**src/rtl/controlador_de_interrupcao_if.sv**
```systemverilog
// Signal bundle between the control unit (master) and the interrupt controller (slave).
// The master drives events and handshakes; the slave returns the request and captured state.
interface controlador_de_interrupcao_if #(
    parameter int QUANTUM_WIDTH = 16
);
    logic                     diskDone;
    logic                     ioRequest;
    logic                     userMode;
    logic                     kernelMode;
    logic                     inta;
    logic                     clearIntr;
    logic                     setQuantum;
    logic [QUANTUM_WIDTH-1:0] quantumIn;
    logic [31:0]              pcIn;

    logic                     intr;
    logic [31:0]              intCode;
    logic [31:0]              intPc;
    logic [2:0]               pending;
    logic                     isUser;

    modport master (
        output diskDone, ioRequest, userMode, kernelMode, inta, clearIntr,
               setQuantum, quantumIn, pcIn,
        input  intr, intCode, intPc, pending, isUser
    );

    modport slave (
        input  diskDone, ioRequest, userMode, kernelMode, inta, clearIntr,
               setQuantum, quantumIn, pcIn,
        output intr, intCode, intPc, pending, isUser
    );
endinterface

```
**src/rtl/controlador_de_interrupcao.sv**
```systemverilog
// Interrupt controller with sticky pending flags, fixed-priority arbitration
// (disk > io > quantum) and a user-mode quantum timer for preemption.
module controlador_de_interrupcao #(
    parameter int QUANTUM_WIDTH   = 16,
    parameter int DEFAULT_QUANTUM = 100
) (
    input  logic                         clock,
    input  logic                         rst,
    controlador_de_interrupcao_if.slave  bus
);

    typedef enum logic [1:0] {
        IDLE    = 2'd0,
        REQ     = 2'd1,
        SERVICE = 2'd2
    } state_t;

    localparam logic [QUANTUM_WIDTH-1:0] DEFAULT_Q = QUANTUM_WIDTH'(DEFAULT_QUANTUM);
    localparam logic [QUANTUM_WIDTH-1:0] ONE_Q     = QUANTUM_WIDTH'(1);

    state_t                   state_reg, state_next;
    logic [2:0]               pending_reg, pending_next;
    logic                     is_user_reg, is_user_next;
    logic [1:0]               int_code_reg, int_code_next;
    logic [31:0]              int_pc_reg, int_pc_next;
    logic [QUANTUM_WIDTH-1:0] quantum_reg, quantum_next;
    logic [QUANTUM_WIDTH-1:0] counter_reg, counter_next;

    logic                     accept;
    logic                     release_intr;
    logic [1:0]               accept_code;
    logic [2:0]               accept_mask;
    logic                     dec_en;
    logic                     expiry;
    logic [2:0]               set_vec;
    logic [2:0]               clr_vec;

    // Counter parked at zero never decrements, which is how quantum 0 disables expiry.
    assign dec_en = (state_reg == IDLE) && is_user_reg && (counter_reg != '0);
    assign expiry = dec_en && (counter_reg == ONE_Q);

    always_comb begin
        accept_code = 2'd0;
        accept_mask = 3'b000;
        if (pending_reg[1]) begin
            accept_code = 2'd2;
            accept_mask = 3'b010;
        end else if (pending_reg[2]) begin
            accept_code = 2'd3;
            accept_mask = 3'b100;
        end else if (pending_reg[0]) begin
            accept_code = 2'd1;
            accept_mask = 3'b001;
        end
    end

    always_comb begin
        state_next   = state_reg;
        accept       = 1'b0;
        release_intr = 1'b0;
        case (state_reg)
            IDLE: begin
                if (is_user_reg && (pending_reg != 3'b000)) begin
                    state_next = REQ;
                end
            end
            REQ: begin
                if (bus.inta) begin
                    accept     = 1'b1;
                    state_next = SERVICE;
                end
            end
            SERVICE: begin
                if (bus.clearIntr) begin
                    release_intr = 1'b1;
                    state_next   = IDLE;
                end
            end
            default: state_next = IDLE;
        endcase
    end

    // Set dominates clear so an event landing on its own acceptance edge survives.
    assign set_vec = {bus.ioRequest, bus.diskDone, expiry};
    assign clr_vec = accept ? accept_mask : 3'b000;

    generate
        for (genvar gi = 0; gi < 3; gi++) begin : g_pending
            assign pending_next[gi] = set_vec[gi] | (pending_reg[gi] & ~clr_vec[gi]);
        end
    endgenerate

    always_comb begin
        is_user_next = is_user_reg;
        if (accept) begin
            is_user_next = 1'b0;
        end else if (bus.userMode) begin
            is_user_next = 1'b1;
        end else if (bus.kernelMode) begin
            is_user_next = 1'b0;
        end
    end

    always_comb begin
        int_code_next = int_code_reg;
        int_pc_next   = int_pc_reg;
        if (accept) begin
            int_code_next = accept_code;
            int_pc_next   = bus.pcIn;
        end else if (release_intr) begin
            int_code_next = 2'd0;
        end
    end

    always_comb begin
        quantum_next = quantum_reg;
        counter_next = counter_reg;
        if (bus.setQuantum) begin
            quantum_next = bus.quantumIn;
            counter_next = bus.quantumIn;
        end else if (bus.userMode || expiry) begin
            counter_next = quantum_reg;
        end else if (dec_en) begin
            counter_next = counter_reg - ONE_Q;
        end
    end

    always_ff @(posedge clock) begin
        if (!rst) begin
            state_reg    <= IDLE;
            pending_reg  <= 3'b000;
            is_user_reg  <= 1'b0;
            int_code_reg <= 2'd0;
            int_pc_reg   <= 32'd0;
            quantum_reg  <= DEFAULT_Q;
            counter_reg  <= DEFAULT_Q;
        end else begin
            state_reg    <= state_next;
            pending_reg  <= pending_next;
            is_user_reg  <= is_user_next;
            int_code_reg <= int_code_next;
            int_pc_reg   <= int_pc_next;
            quantum_reg  <= quantum_next;
            counter_reg  <= counter_next;
        end
    end

    assign bus.intr    = (state_reg == REQ);
    assign bus.intCode = {30'd0, int_code_reg};
    assign bus.intPc   = int_pc_reg;
    assign bus.pending = pending_reg;
    assign bus.isUser  = is_user_reg;

endmodule

```
**src/flat_wrapper.sv**
```systemverilog
// flat-port wrapper written by rule: the top's interface ports become plain ports
module controlador_de_interrupcao_flat 
#(
    parameter int QUANTUM_WIDTH   = 16,
    parameter int DEFAULT_QUANTUM = 100
)
  (clock, rst, bus_diskDone, bus_ioRequest, bus_userMode, bus_kernelMode, bus_inta, bus_clearIntr, bus_setQuantum, bus_quantumIn, bus_pcIn, bus_intr, bus_intCode, bus_intPc, bus_pending, bus_isUser);
  controlador_de_interrupcao_if #(.QUANTUM_WIDTH(QUANTUM_WIDTH)) bus_i ();
  input  logic clock;
  input  logic rst;
  input wire logic [$bits(bus_i.diskDone)-1:0] bus_diskDone;
  input wire logic [$bits(bus_i.ioRequest)-1:0] bus_ioRequest;
  input wire logic [$bits(bus_i.userMode)-1:0] bus_userMode;
  input wire logic [$bits(bus_i.kernelMode)-1:0] bus_kernelMode;
  input wire logic [$bits(bus_i.inta)-1:0] bus_inta;
  input wire logic [$bits(bus_i.clearIntr)-1:0] bus_clearIntr;
  input wire logic [$bits(bus_i.setQuantum)-1:0] bus_setQuantum;
  input wire logic [$bits(bus_i.quantumIn)-1:0] bus_quantumIn;
  input wire logic [$bits(bus_i.pcIn)-1:0] bus_pcIn;
  output wire logic [$bits(bus_i.intr)-1:0] bus_intr;
  output wire logic [$bits(bus_i.intCode)-1:0] bus_intCode;
  output wire logic [$bits(bus_i.intPc)-1:0] bus_intPc;
  output wire logic [$bits(bus_i.pending)-1:0] bus_pending;
  output wire logic [$bits(bus_i.isUser)-1:0] bus_isUser;
  assign bus_i.diskDone = bus_diskDone;
  assign bus_i.ioRequest = bus_ioRequest;
  assign bus_i.userMode = bus_userMode;
  assign bus_i.kernelMode = bus_kernelMode;
  assign bus_i.inta = bus_inta;
  assign bus_i.clearIntr = bus_clearIntr;
  assign bus_i.setQuantum = bus_setQuantum;
  assign bus_i.quantumIn = bus_quantumIn;
  assign bus_i.pcIn = bus_pcIn;
  assign bus_intr = bus_i.intr;
  assign bus_intCode = bus_i.intCode;
  assign bus_intPc = bus_i.intPc;
  assign bus_pending = bus_i.pending;
  assign bus_isUser = bus_i.isUser;
  controlador_de_interrupcao #(.QUANTUM_WIDTH(QUANTUM_WIDTH), .DEFAULT_QUANTUM(DEFAULT_QUANTUM)) u_core (.clock(clock), .rst(rst), .bus(bus_i));
endmodule
```
**config.mk**
```make
export PLATFORM = ihp-sg13g2
export DESIGN_NAME = controlador_de_interrupcao_flat
export DESIGN_NICKNAME = d
export VERILOG_FILES = /design/src/rtl/controlador_de_interrupcao_if.sv /design/src/rtl/controlador_de_interrupcao.sv /design/src/flat_wrapper.sv
export SDC_FILE = /design/constraint.sdc
export NUM_CORES = 1
export LEC_CHECK = 0
export ABC_AREA = 0
export BUFFER_PORTS_ARGS = -buffer_cell sg13g2_buf_2
export CORE_UTILIZATION = 51
export DETAILED_ROUTE_END_ITERATION = 8
export PLACE_DENSITY = 0.8
export SLEW_MARGIN = 20
export SYNTH_ARGS = -nofsm -noshare
export SYNTH_HDL_FRONTEND = slang
export SYNTH_SLANG_ARGS = --single-unit
```
**constraint.sdc**
```tcl
create_clock -name clock -period 2.5 [get_ports clock]
set_clock_uncertainty 0.2 [all_clocks]
set_input_delay 0.125 -clock clock [delete_from_list [all_inputs] [get_ports clock]]
set_output_delay 0.125 -clock clock [all_outputs]
set_load 0.01 [all_outputs]
```
# Yosys cells after proc, flatten, opt, wreduce, memory -nomap -nowiden

Index checks and enable logic that the tools add are counted.

Input port bits: 57
Word-level logic and storage cells: 59
Flip-flop bits (word level): 72
Output and inout bits: 69

Bitwise gates (word level): 10
Multiplexer cells: 22
Eq/ne operators: 6
Add/subtract/negate cells: 1
Reductions and logical operators: 13

Operator list:

| cell                  | count |
|---|---|
| $mux 16               | 3 |
| $eq 16x1->1 const B   | 1 |
| $reduce_bool 16->1    | 1 |
| $sub 16x1->16 const B | 1 |
| $mux 2                | 7 |
| $mux 3                | 3 |
| $mux 1                | 8 |
| $ne 2x2->1 const B    | 3 |
| $pmux 2 s3            | 1 |
| $reduce_bool 3->1     | 2 |
| $logic_and 1x1->1     | 4 |
| $not 1->1             | 4 |
| $reduce_bool 2->1     | 2 |
| $and 1x1->1           | 3 |
| $or 1x1->1            | 3 |
| $reduce_and 3->1      | 1 |
| $eq 2x1->1 const B    | 1 |
| $eq 2x2->1 const B    | 1 |
| $logic_not 2->1       | 1 |
| $reduce_or 2->1       | 1 |
| $logic_or 1x1->1      | 1 |

# Logic depth before layout (Yosys ltp)

Gate-level depths: netlist of run 1.

Depth after elaboration: 7
Mapped depth: 9
Mapped depth without buffers: 6

# Worst setup path after synthesis of run 1

No wires, ideal clock.

Path kind: reg2reg
From: reg u_core.counter_reg[4]
To: reg u_core.counter_reg[10]
Library setup time: 0.119 ns
Cell stages (with the launch flop): 9
Required time: 2.181 ns
Path buffers: 2
Slack: 0.926 ns
Data arrival time: 1.255 ns
Clock period less this slack: 1.574 ns
Cell sequence: dfrbpq_1 nor4_2 nand2_1 nor4_2 or2_1 buf_8 buf_8 mux2_1 a21o_1

Word-level cells in the longest chain between the ends: 6
Elaborated cells between the ends (all ways): 10
Classes of those cells: 1 x add/sub; 1 x eq/ne; 3 x mux; 5 x reduce/logical

RTL lines:

| item                                                                  | RTL line                          | text |
|---|---|---|
| from (decl)                                                           | controlador_de_interrupcao.sv:27  | `logic [QUANTUM_WIDTH-1:0] counter_reg, counter_next;` |
| from (signal assigned)                                                | controlador_de_interrupcao.sv:144 | `counter_reg <= counter_next;` |
| parallel branches: the longest is 6 deep, another holds $sub 16x1->16 | --                                |  |

Parallel ways; which one is timed is not known. The select of a mux whose other input is x is not followed.
A chain may end at the register's enable or synchronous reset.

# Worst setup path after layout of run 1

From: reg u_core.counter_reg[0]
To: reg u_core.counter_reg[12]

Same word-level chain as after synthesis.

==> results of run 1 <==
## per-stage QoR
stage          area [um2]  hold WS [ps]  instances  utilization (%)  power, mW
6_report             9670           100        695             73.7       2.73
5_1_grt              9670           116        695             73.7       2.82
4_1_cts              9670           102        695             73.7       2.73
3_5_place_dp         8190          88.8        606             62.5       1.86
3_3_place_gp         8190          83.2        606             62.5       1.85
2_1_floorplan        7600          19.5        535                -       1.80
## final cells by class
type | instances | area [um2]
sequential | 72 | 3530
clock buffer | 17 | 392
clock inverter | 8 | 43.5
timing repair buffer | 193 | 2150
inverter | 12 | 67.1
fill | 571 | 3440
multi-input combinational | 291 | 2750
tie | 102 | 740
## final timing paths
path / start / depth (start not counted) / end / slack, ps
max reg2reg: u_core.counter_reg[0] / 7 / u_core.counter_reg[12] / 410
min: u_core.bus.intPc[27] / 2 / u_core.bus.intPc[27] / 100
max: u_core.counter_reg[0] / 7 / u_core.counter_reg[12] / 410
min reg2reg: u_core.bus.intPc[27] / 2 / u_core.bus.intPc[27] / 100
## worst max-delay path: cells and delay by family (launching register included)
kind	cells	cell delay, ps
DFF	1	250
buffers and inverters	1	190
AOI/OAI and AO/OA	2	460
and+or+nand+nor	4	850
## cells by family (layout without fill, tap and decap cells)
| family | after synthesis | in the layout | share of synthesized area, % |
|---|---|---|---|
| buf+inv | 70 | 230 | 8.42 |
| simple gates | 177 | 177 | 22.0 |
| xor+xnor | 7 | 7 | 1.48 |
| flops | 72 | 72 | 51.3 |
| mux | 11 | 11 | 2.90 |
| compound gates | 96 | 96 | 13.6 |
| other cells | 2 | 102 | 0.211 |
## power groups by stage
| stage | clock, mW | combinational, mW | sequential (mW) |
|---|---|---|---|
| 3_3_place_gp | 0 | 0.204 | 1.65 |
| 2_1_floorplan | 0 | 0.150 | 1.65 |
| 4_1_cts | 0.826 | 0.272 | 1.64 |
| 5_1_grt | 0.875 | 0.309 | 1.64 |
| 6_report | 0.808 | 0.281 | 1.64 |
| 3_5_place_dp | 0 | 0.208 | 1.65 |
## cell usage after synthesis (all sizes together), types with 3 or more instances
master  number  area [um2]
nand2       92         671
dfrbpq      72        3530
buf         58         512
a21oi       53         481
o21ai       27         245
nor2        21         152
inv         12        67.1
nor4        12         163
mux2        11         200
nor2b       10        90.7
and2         9        81.6
nor3         9        88.9
a221oi       8         116
xnor2        6        87.1
a21o         4        50.8
a22oi        4        43.4
and3         4        50.8
nand2b       4        36.3
nand4        4        43.5
nand3        3        27.2
nand3b       3        38.1
or2          3        27.2
## metal layers
metal   GRT usage, %  wire, um
Metal2          26.8      8870
Metal3          13.6      6310
Metal4         0.142       860
Metal5             0         0
==> results.md, run 1 <==
* Status: finished, violations left
* Failing checks: max-fanout violations
* Post-synthesis cell area at around 7000 um2
* All-Layer GR Usage at 9.73%
* Switching pwr at 0.480 mW
* Synth cell types at 34
* Hold Buf Count CTS at 64
* Final setup viols at 0
* Pre-CTS WS at between 400 and 500 ps
* HPWL Detailed at around 12 mm
* Kind of critical path: reg -> reg
* DRT Wirelength at 16.0 mm
* Sequential area share after synthesis at 51.3%
* Commonest non-fill, non-tap cells in the layout: buf_2, nand2_1, dfrbpq_1, tiehi, dlygate4sd3_1
* Synthesis-stage register bit count at slightly above 70
* Yosys warns at 1
* Crit Path Max Fanout at 8
* Initial antenna violation count at 0
* Routed WL per cell at 23.1 um
* Core area at around 13,000 um2
* Hold Crit Class: reg -> reg
* Commonest non-fill, non-tap cell in the layout: buf_2
* Via count at 3,762
* Clk sinks at 72
* Slew Limit Fails at 0
* Post-route ant nets at 0
* RSZ-0062 raised after global routing: no
* Largest net degree at the start of global routing at 17
* Clock slew at reported path FFs at 30 ps
* Slowest stage delay, CP at 320 ps
* Clock buffer depth at 2
* Post-synthesis cell count at approximately 440
* Diode count at 0
* DRC violations left at 0
* Share of cells above drive strength 1 at between 15 and 20%
* CP max-delay cell: o21ai_1
* TritonCTS Buffers at 17
* Chip height at approximately 150 um
* Final worst setup slack at 406 ps
* GR Overflow Total at 0
* Crit path DAT at 2080 ps
* Nets@finish at between 700 and 800
* First-pass GRT wire length at between 20 and 25 mm
* Seq pwr share at 60.1%
* Starting DRT DRC Count at 289
* RePlAce Congestion at around 0.55
* Initial DRT Pass Iterations at 5
* Peak VDD IR at roughly 3.3 mV
* Die W at 151 um
* Top FF cell, synth: dfrbpq_1
* Htree depth at 4
* Post-CTS Setup Bufs at 0
* Maxcap violations at 0
* Initial Utilization at between 50% and 60%
* Area delta synth->final at 40.8%
* PD cells at 282 nW/um2
* Internal power at approximately 2.2 mW
* Critical path data required time at between 2000 and 2500 ps
* Latest clock arrival within the worst-skew pair at between 300 and 400 ps
* Max-fanout violation count at 1
* Worst Setup Start Kind: flop
* Logic gate share of total power at between 10% and 20%
* Vias in the first global route at 3,873
* Die area at about 23,000 um2
* Switching Share at between 15 and 20%
* Pleak at around 290 nW
* Worst path cell trace: nor4_2 > nand3_1 > o21ai_1 > and2_1 > buf_1 > nor2_1 > a221oi_1
* Setup tns final at 0 ps
* Slew @ Worst Pin at 343 ps
* Crit path time final at about 2100 ps
* CP Capture Type: flop
* Syn Area/Cell at approximately 16 um2
* Port buffer count at 95
* Site Rows at 30
* Tcrit/Tclk final at a little over four fifths
* Relative slew slack at ~86%
* Fmax at around 480 MHz
* Io pins at ~130
* TritonCTS clock tree: done
* Vias per cell at about 5.4
* Clock share of power at between 20% and 30%
* Largest register FFs at 32
* Clock root cell: buf_4
* # resized after CTS at 0
* Tap cells at 0
* Final hold viol count at 0
Note: power is estimated with default switching activity, not from simulation.
==> inputs of run 2 (changes only) <==
CORE_UTILIZATION = 48   (was 51)
PLACE_DENSITY = 0.79   (was 0.8)
clock period = 1.9 ns   (was 2.5 ns; I/O delays follow)
==> run 2 against run 1 <==
- the flow still finishes with violations (max-fanout violations)
- largest power group unchanged
- power up 32%
- sequential share of layout area decreased by 0.55 points
- non-clock buffer count increased by 11
- final area increased by 1.5%
==> results.md, run 2 (synthesis gave the netlist of run 1 again) <==
* CP Capture Type: flop
* Critical R2R Launch: u_core.counter_reg[8]
* Pleak at 330 nW (+15%)
* Post-CTS Setup Bufs at 0 (unchanged)
* Pre-CTS WS at 157 ps (-317 ps)
* Clk sinks at 72 (unchanged)
* Final non-filler cell total at 706 (+1.6%)
* Die area at 23,900 um2 (+4.8%)
* Chip height at 155 um (+2.4%)
* Nets@finish at 757 (+1.5%)
* TritonCTS clock tree: done
* Io pins at 126 (unchanged)
* Final hold viol count at 0 (unchanged)
* Clock slew at reported path FFs at 40 ps (about the same)
* Worst Setup Start Kind: flop
* Slew @ Worst Pin at 266 ps (-76.9 ps)
* PD cells at 367 nW/um2 (+30%)
* Routed WL per cell at 23.6 um (+2.1%)
* Initial DRT Pass Iterations at 4 (-1)
* Setup tns final at 0 ps (unchanged)
* Failing checks: max-fanout violations
* Htree depth at 4 (unchanged)
* Final Power at 3.60 mW (+32%)
* Clock buffer depth at 2 (unchanged)
* HPWL Detailed at 11.7 mm (-0.71%)
* Cell area after layout at 9820 um2 (+1.5%)
* Kind of critical path: reg -> reg
* R2R Setup Slk at 110 ps (-300 ps)
* Initial antenna violation count at 0 (unchanged)
* Fin util at 70.4% (-3.3 points)
* Share of cells above drive strength 1 at 17.3% (+0.30 points)
* Latest clock arrival within the worst-skew pair at 340 ps (about the same)
* Tap cells at 0 (unchanged)
* Diode count at 0 (unchanged)
* Commonest non-fill, non-tap cell in the layout: buf_2
* Critical path data required time at 1900 ps (-590 ps)
* TritonCTS Buffers at 17 (unchanged)
* Area delta synth->final at 43.0%
* Commonest non-fill, non-tap cells in the layout: buf_2, nand2_1, dfrbpq_1, tiehi, dlygate4sd3_1
* Relative slew slack at 89.4% (+3.1 points)
* Worst r2r dst: u_core.counter_reg[14]
* Reg2reg path depth at 8 (+1)
* Placed Area at 8240 um2 (+0.58%)
* Core area at 13,900 um2 (+6.3%)
* Crit path time final at 1790 ps (-304 ps)
* Slew Limit Fails at 0 (unchanged)
* Clock root cell: buf_4
* Fmax at 559 MHz (+17%)
* Initial Utilization at 49.3% (-3.1 points)
* Site Rows at 31 (+3.3%)
* Max-fanout violation count at 1 (unchanged)
* CP startpoint: u_core.counter_reg[8]
* GR Overflow Total at 0 (unchanged)
* Port buffer count at 95 (unchanged)
* Crit Path Max Fanout at 8 (unchanged)
* Vias per cell at 5.31 (-1.8%)
* Tcrit/Tclk final at 94.2% (+10 points)
* All-Layer GR Usage at 9.57% (-0.16 points)
* FILL cells at 643 (+13%)
* Via count at 3,751 (-0.29%)
* Largest net degree at the start of global routing at 17 (unchanged)
* Largest register FFs at 32 (unchanged)
* DRC violations left at 0 (unchanged)
* First-pass GRT wire length at 25.6 mm (+2.5%)
* Status: finished, violations left
* Crit path DAT at 1790 ps (-290 ps)
* Peak VDD IR at 7.45 mV (+120%)
* Hold_ws at 98.3 ps (-1.71 ps)
* Hold Crit Class: reg -> reg
* Die W at 155 um (+2.4%)
* RePlAce Congestion at 0.549 (-0.92%)
* Starting DRT DRC Count at 311 (+7.6%)
* Vias in the first global route at 3,812 (-1.6%)
* Final worst setup slack at 110 ps (-296 ps)
* Dpl cells at 611 (+0.83%)
* DRT Wirelength at 16.6 mm (+3.8%)
* Maxcap violations at 0 (unchanged)
* RSZ-0062 raised after global routing: no
* Crit path to: u_core.counter_reg[14]
* Final setup viols at 0 (unchanged)
* Post-route ant nets at 0 (unchanged)
## run 2: cell count changes in the layout (fill, tap and decap cells not counted), sizes merged
cell and delta:
dlygate4sd3 +6, buf +5
## run 2: cell type report
cell class                      instances  area (um2)  share of cell area, %
Clock buffer                           17         392                   3.99
Clock inverter                          8        43.5                  0.443
Inverter                               12        67.1                  0.683
Multi-Input combinational cell        291        2750                   28.0
Sequential cell                        72        3530                   35.9
Tie cell                              102         740                   7.54
Timing Repair Buffer                  204        2300                   23.4
## run 2: per-layer routing
layer	track usage (%)	wire length (um)
Metal5	0	17
Metal4	0.480	828
Metal3	14.1	6950
Metal2	25.1	8850
## run 2: power breakdown
| part | internal [mW] | switching [mW] |
|---|---|---|
| clock | 0.647 | 0.425 |
| sequential | 2.12 | 0.0367 |
| combinational | 0.194 | 0.182 |
## run 2: worst min-delay path by stage
stage | startpoint | to | slack, ps | cells after the start
6_report | u_core.bus.intPc[10] | u_core.bus.intPc[10] | 100 | 2
5_1_grt | bus_pcIn[1] | u_core.bus.intPc[1] | 90 | 4
4_1_cts | bus_diskDone | u_core.bus.pending[1] | 90 | 4
3_5_place_dp | bus_diskDone | u_core.bus.pending[1] | 60 | 3
3_3_place_gp | bus_pcIn[13] | u_core.bus.intPc[13] | 60 | 3
2_1_floorplan | bus_diskDone | u_core.bus.pending[1] | -10 | 2
## run 2: what timing repair did
item	4_1_cts	5_1_grt
endpoints found under the hold margin	72	0
hold buffers	70	0
endpoints found under the setup margin	0	1
resized for setup	0	1
## run 2: worst max-delay path: stages (launching register included)
cell and delay (ps):
dfrbpq_1 210, nor4_1 250, nand2_1 150, nor4_2 160, or2_1 200, buf_4 180, buf_1 100, a221oi_1 90
o21ai_1 120
==> inputs of run 3 (changes only) <==
CORE_ASPECT_RATIO = 1.2   (was unset)
==> run 3 against run 2 <==
- the run still ends with max-fanout violations unresolved
- first-iteration DRC count grew 13%
- critical path depth shrank 1
- clock power is essentially flat
- hold slack lost 15 ps
- register-to-register slack gained 20 ps
- via count grew 3.7%
- worst setup slack gained 19 ps
- count of clock-buffer cells in the layout is the same
- critical path type unchanged
- critical endpoint is now u_core.counter_reg[2]
- highest routed layer unchanged
==> results.md, run 3 (synthesis gave the netlist of run 1 again) <==
* RePlAce Congestion at 0.546 (-0.55%)
* Via count at 3,891 (+3.7%)
* Final hold viol count at 0 (unchanged)
* Slew Limit Fails at 0 (unchanged)
* Io pins at 126 (unchanged)
* Core area at 14,000 um2 (+0.39%)
* Crit path DAT at 1760 ps (-30 ps)
* Slowest stage delay, CP at 240 ps (about the same)
* Sum of buffers and inverters on the critical path at 1 (-1)
* Port buffer count at 95 (unchanged)
* Routed WL per cell at 24.8 um (+5.2%)
* Post-route ant nets at 0 (unchanged)
* HPWL Detailed at 11.9 mm (+1.6%)
* Final worst setup slack at 129 ps (+18.5 ps)
* Max-fanout violation count at 1 (unchanged)
* Wire length on Metal2 at 9.94 mm (+12%)
* Crit path max-delay family: simple AND/OR/NAND/NOR gates
* Fmax at 565 MHz (+1.0%)
* Kind of critical path: reg -> reg
* Starting DRT DRC Count at 351 (+13%)
* Initial DRT Pass Iterations at 4 (unchanged)
* WL Metal4 at 981 um (+18%)
* DRT Wirelength at 17.6 mm (+5.5%)
* Relative slew slack at 89.1% (-0.31 points)
* Chip height at 166 um (+7.4%)
* Clock root cell: buf_4
* DRC violations left at 0 (unchanged)
* Area delta synth->final at 43.8%
* Nets@finish at 759 (+0.26%)
* Setup tns final at 0 ps (unchanged)
* Area of the multi-input gates at 2750 um2 (-0.13%)
* Commonest non-fill, non-tap cells in the layout: buf_2, nand2_1, dlygate4sd3_1, dfrbpq_1, tiehi
* Vias in the first global route at 3,945 (+3.5%)
* Die W at 144 um (-6.7%)
* Status: finished, violations left
* RSZ-0062 raised after global routing: no
* Metal3 WL at 6.61 mm (-4.9%)
* Slew @ Worst Pin at 274 ps (+7.72 ps)
* Initial antenna violation count at 0 (unchanged)
* Share of cells above drive strength 1 at 17.4% (+0.092 points)
* FILL cells at 635 (-1.2%)
* Final setup viols at 0 (unchanged)
* Peak VDD IR at 8.83 mV (+19%)
* GR Overflow Total at 0 (unchanged)
* Storage element area at 3530 um2 (unchanged)
* Clock buffer depth at 2 (unchanged)
* First-pass GRT wire length at 27.3 mm (+6.7%)
* PD cells at 366 nW/um2 (-0.24%)
* Pleak at 331 nW (+0.29%)
* Pre-CTS WS at 143 ps (-14.3 ps)
* TritonCTS clock tree: done
* Critical path data required time at 1890 ps (about the same)
* Die area at 23,900 um2 (+0.15%)
* # resized after CTS at 0 (unchanged)
* CP most frequent cell: nor4_2
* TritonCTS Buffers at 17 (unchanged)
* Hold Crit Class: reg -> reg
* Vias per cell at 5.50 (+3.4%)
* Clk sinks at 72 (unchanged)
* Crit Path Max Fanout at 8 (unchanged)
* Clock slew at reported path FFs at 40 ps (about the same)
* Commonest non-fill, non-tap cell in the layout: buf_2
* All-Layer GR Usage at 10.0% (+0.44 points)
* Worst path cell trace: nor4_2 > nand2_1 > nor4_2 > or2_1 > buf_8 > mux2_1 > a221oi_1
* R2R Setup Slk at 130 ps (+20 ps)
* Htree depth at 4 (unchanged)
* Failing checks: max-fanout violations
* Diode count at 0 (unchanged)
* Tcrit/Tclk final at 93.2% (-0.98 points)
* Initial Utilization at 49.1% (-0.19 points)
* Crit path time final at 1770 ps (-18.5 ps)
* CP Capture Type: flop
* Tap cells at 0 (unchanged)
* Worst Setup Start Kind: flop
* Largest register FFs at 32 (unchanged)
* Latest clock arrival within the worst-skew pair at 340 ps (about the same)
* Site Rows at 34 (+9.7%)
* Largest net degree at the start of global routing at 17 (unchanged)
* CP max-delay cell: dfrbpq_1
* Maxcap violations at 0 (unchanged)
run 3: final cells by class:
class / instances / share of cell area, %
Clock inverter: 8 / 0.441
Inverter: 12 / 0.679
Clock buffer: 17 / 3.97
Timing Repair Buffer: 206 / 23.9
Tie cell: 102 / 7.49
Multi-Input combinational cell: 291 / 27.8
Sequential cell: 72 / 35.7
run 3: path summary, 6_finish.rpt:
kind	cells after the start	end	from
setup / recovery	7	u_core.counter_reg[2]	u_core.counter_reg[4]
hold / removal	1	u_core.state_reg[0]	u_core.state_reg[1]
setup reg to reg	7	u_core.counter_reg[2]	u_core.counter_reg[4]
hold reg to reg	1	u_core.state_reg[0]	u_core.state_reg[1]
run 3: report_power, final:
group	total, mW	switching, mW	internal, mW
clock network	1.08	0.429	0.647
registers	2.16	0.0368	2.12
logic	0.386	0.185	0.200
run 3: what timing repair did:
item / in CTS / in global routing
hold buffers: 74 / 0
setup buffers: 0 / 0
endpoints found under the hold margin: 72 / 0
run 3: per-stage QoR:
stage / instances / hold slack (ps) / utilization, % / total power, mW / cell area (um2)
finish: 708 / 83.2 / 70.6 / 3.62 / 9880
global route: 708 / 90.2 / 70.6 / 3.74 / 9880
CTS: 708 / 85.1 / 70.6 / 3.62 / 9880
detailed placement: 609 / 68.2 / 58.8 / 2.45 / 8240
global placement: 609 / 55.6 / 58.8 / 2.44 / 8240
floorplan: 535 / -10.5 / - / 2.36 / 7600
run 3: layer usage:
layer / vias to the layer above / GRT usage [%] / part of all wire [%]
Metal1: 1941 / - / -
Metal2: 1800 / 28.4 / 57
Metal3: 145 / 13.3 / 38
Metal4: 5 / 0.267 / 5.6
Metal5: - / 0 / 0.21
run 3: worst register-to-register path: cells and delay by family (launching register included):
kind | cells | stage delay [ps]
DFF | 1 | 240
muxes | 1 | 160
and+or+nand+nor | 4 | 710
AOI/OAI and AO/OA | 1 | 160
buffers and inverters | 1 | 150
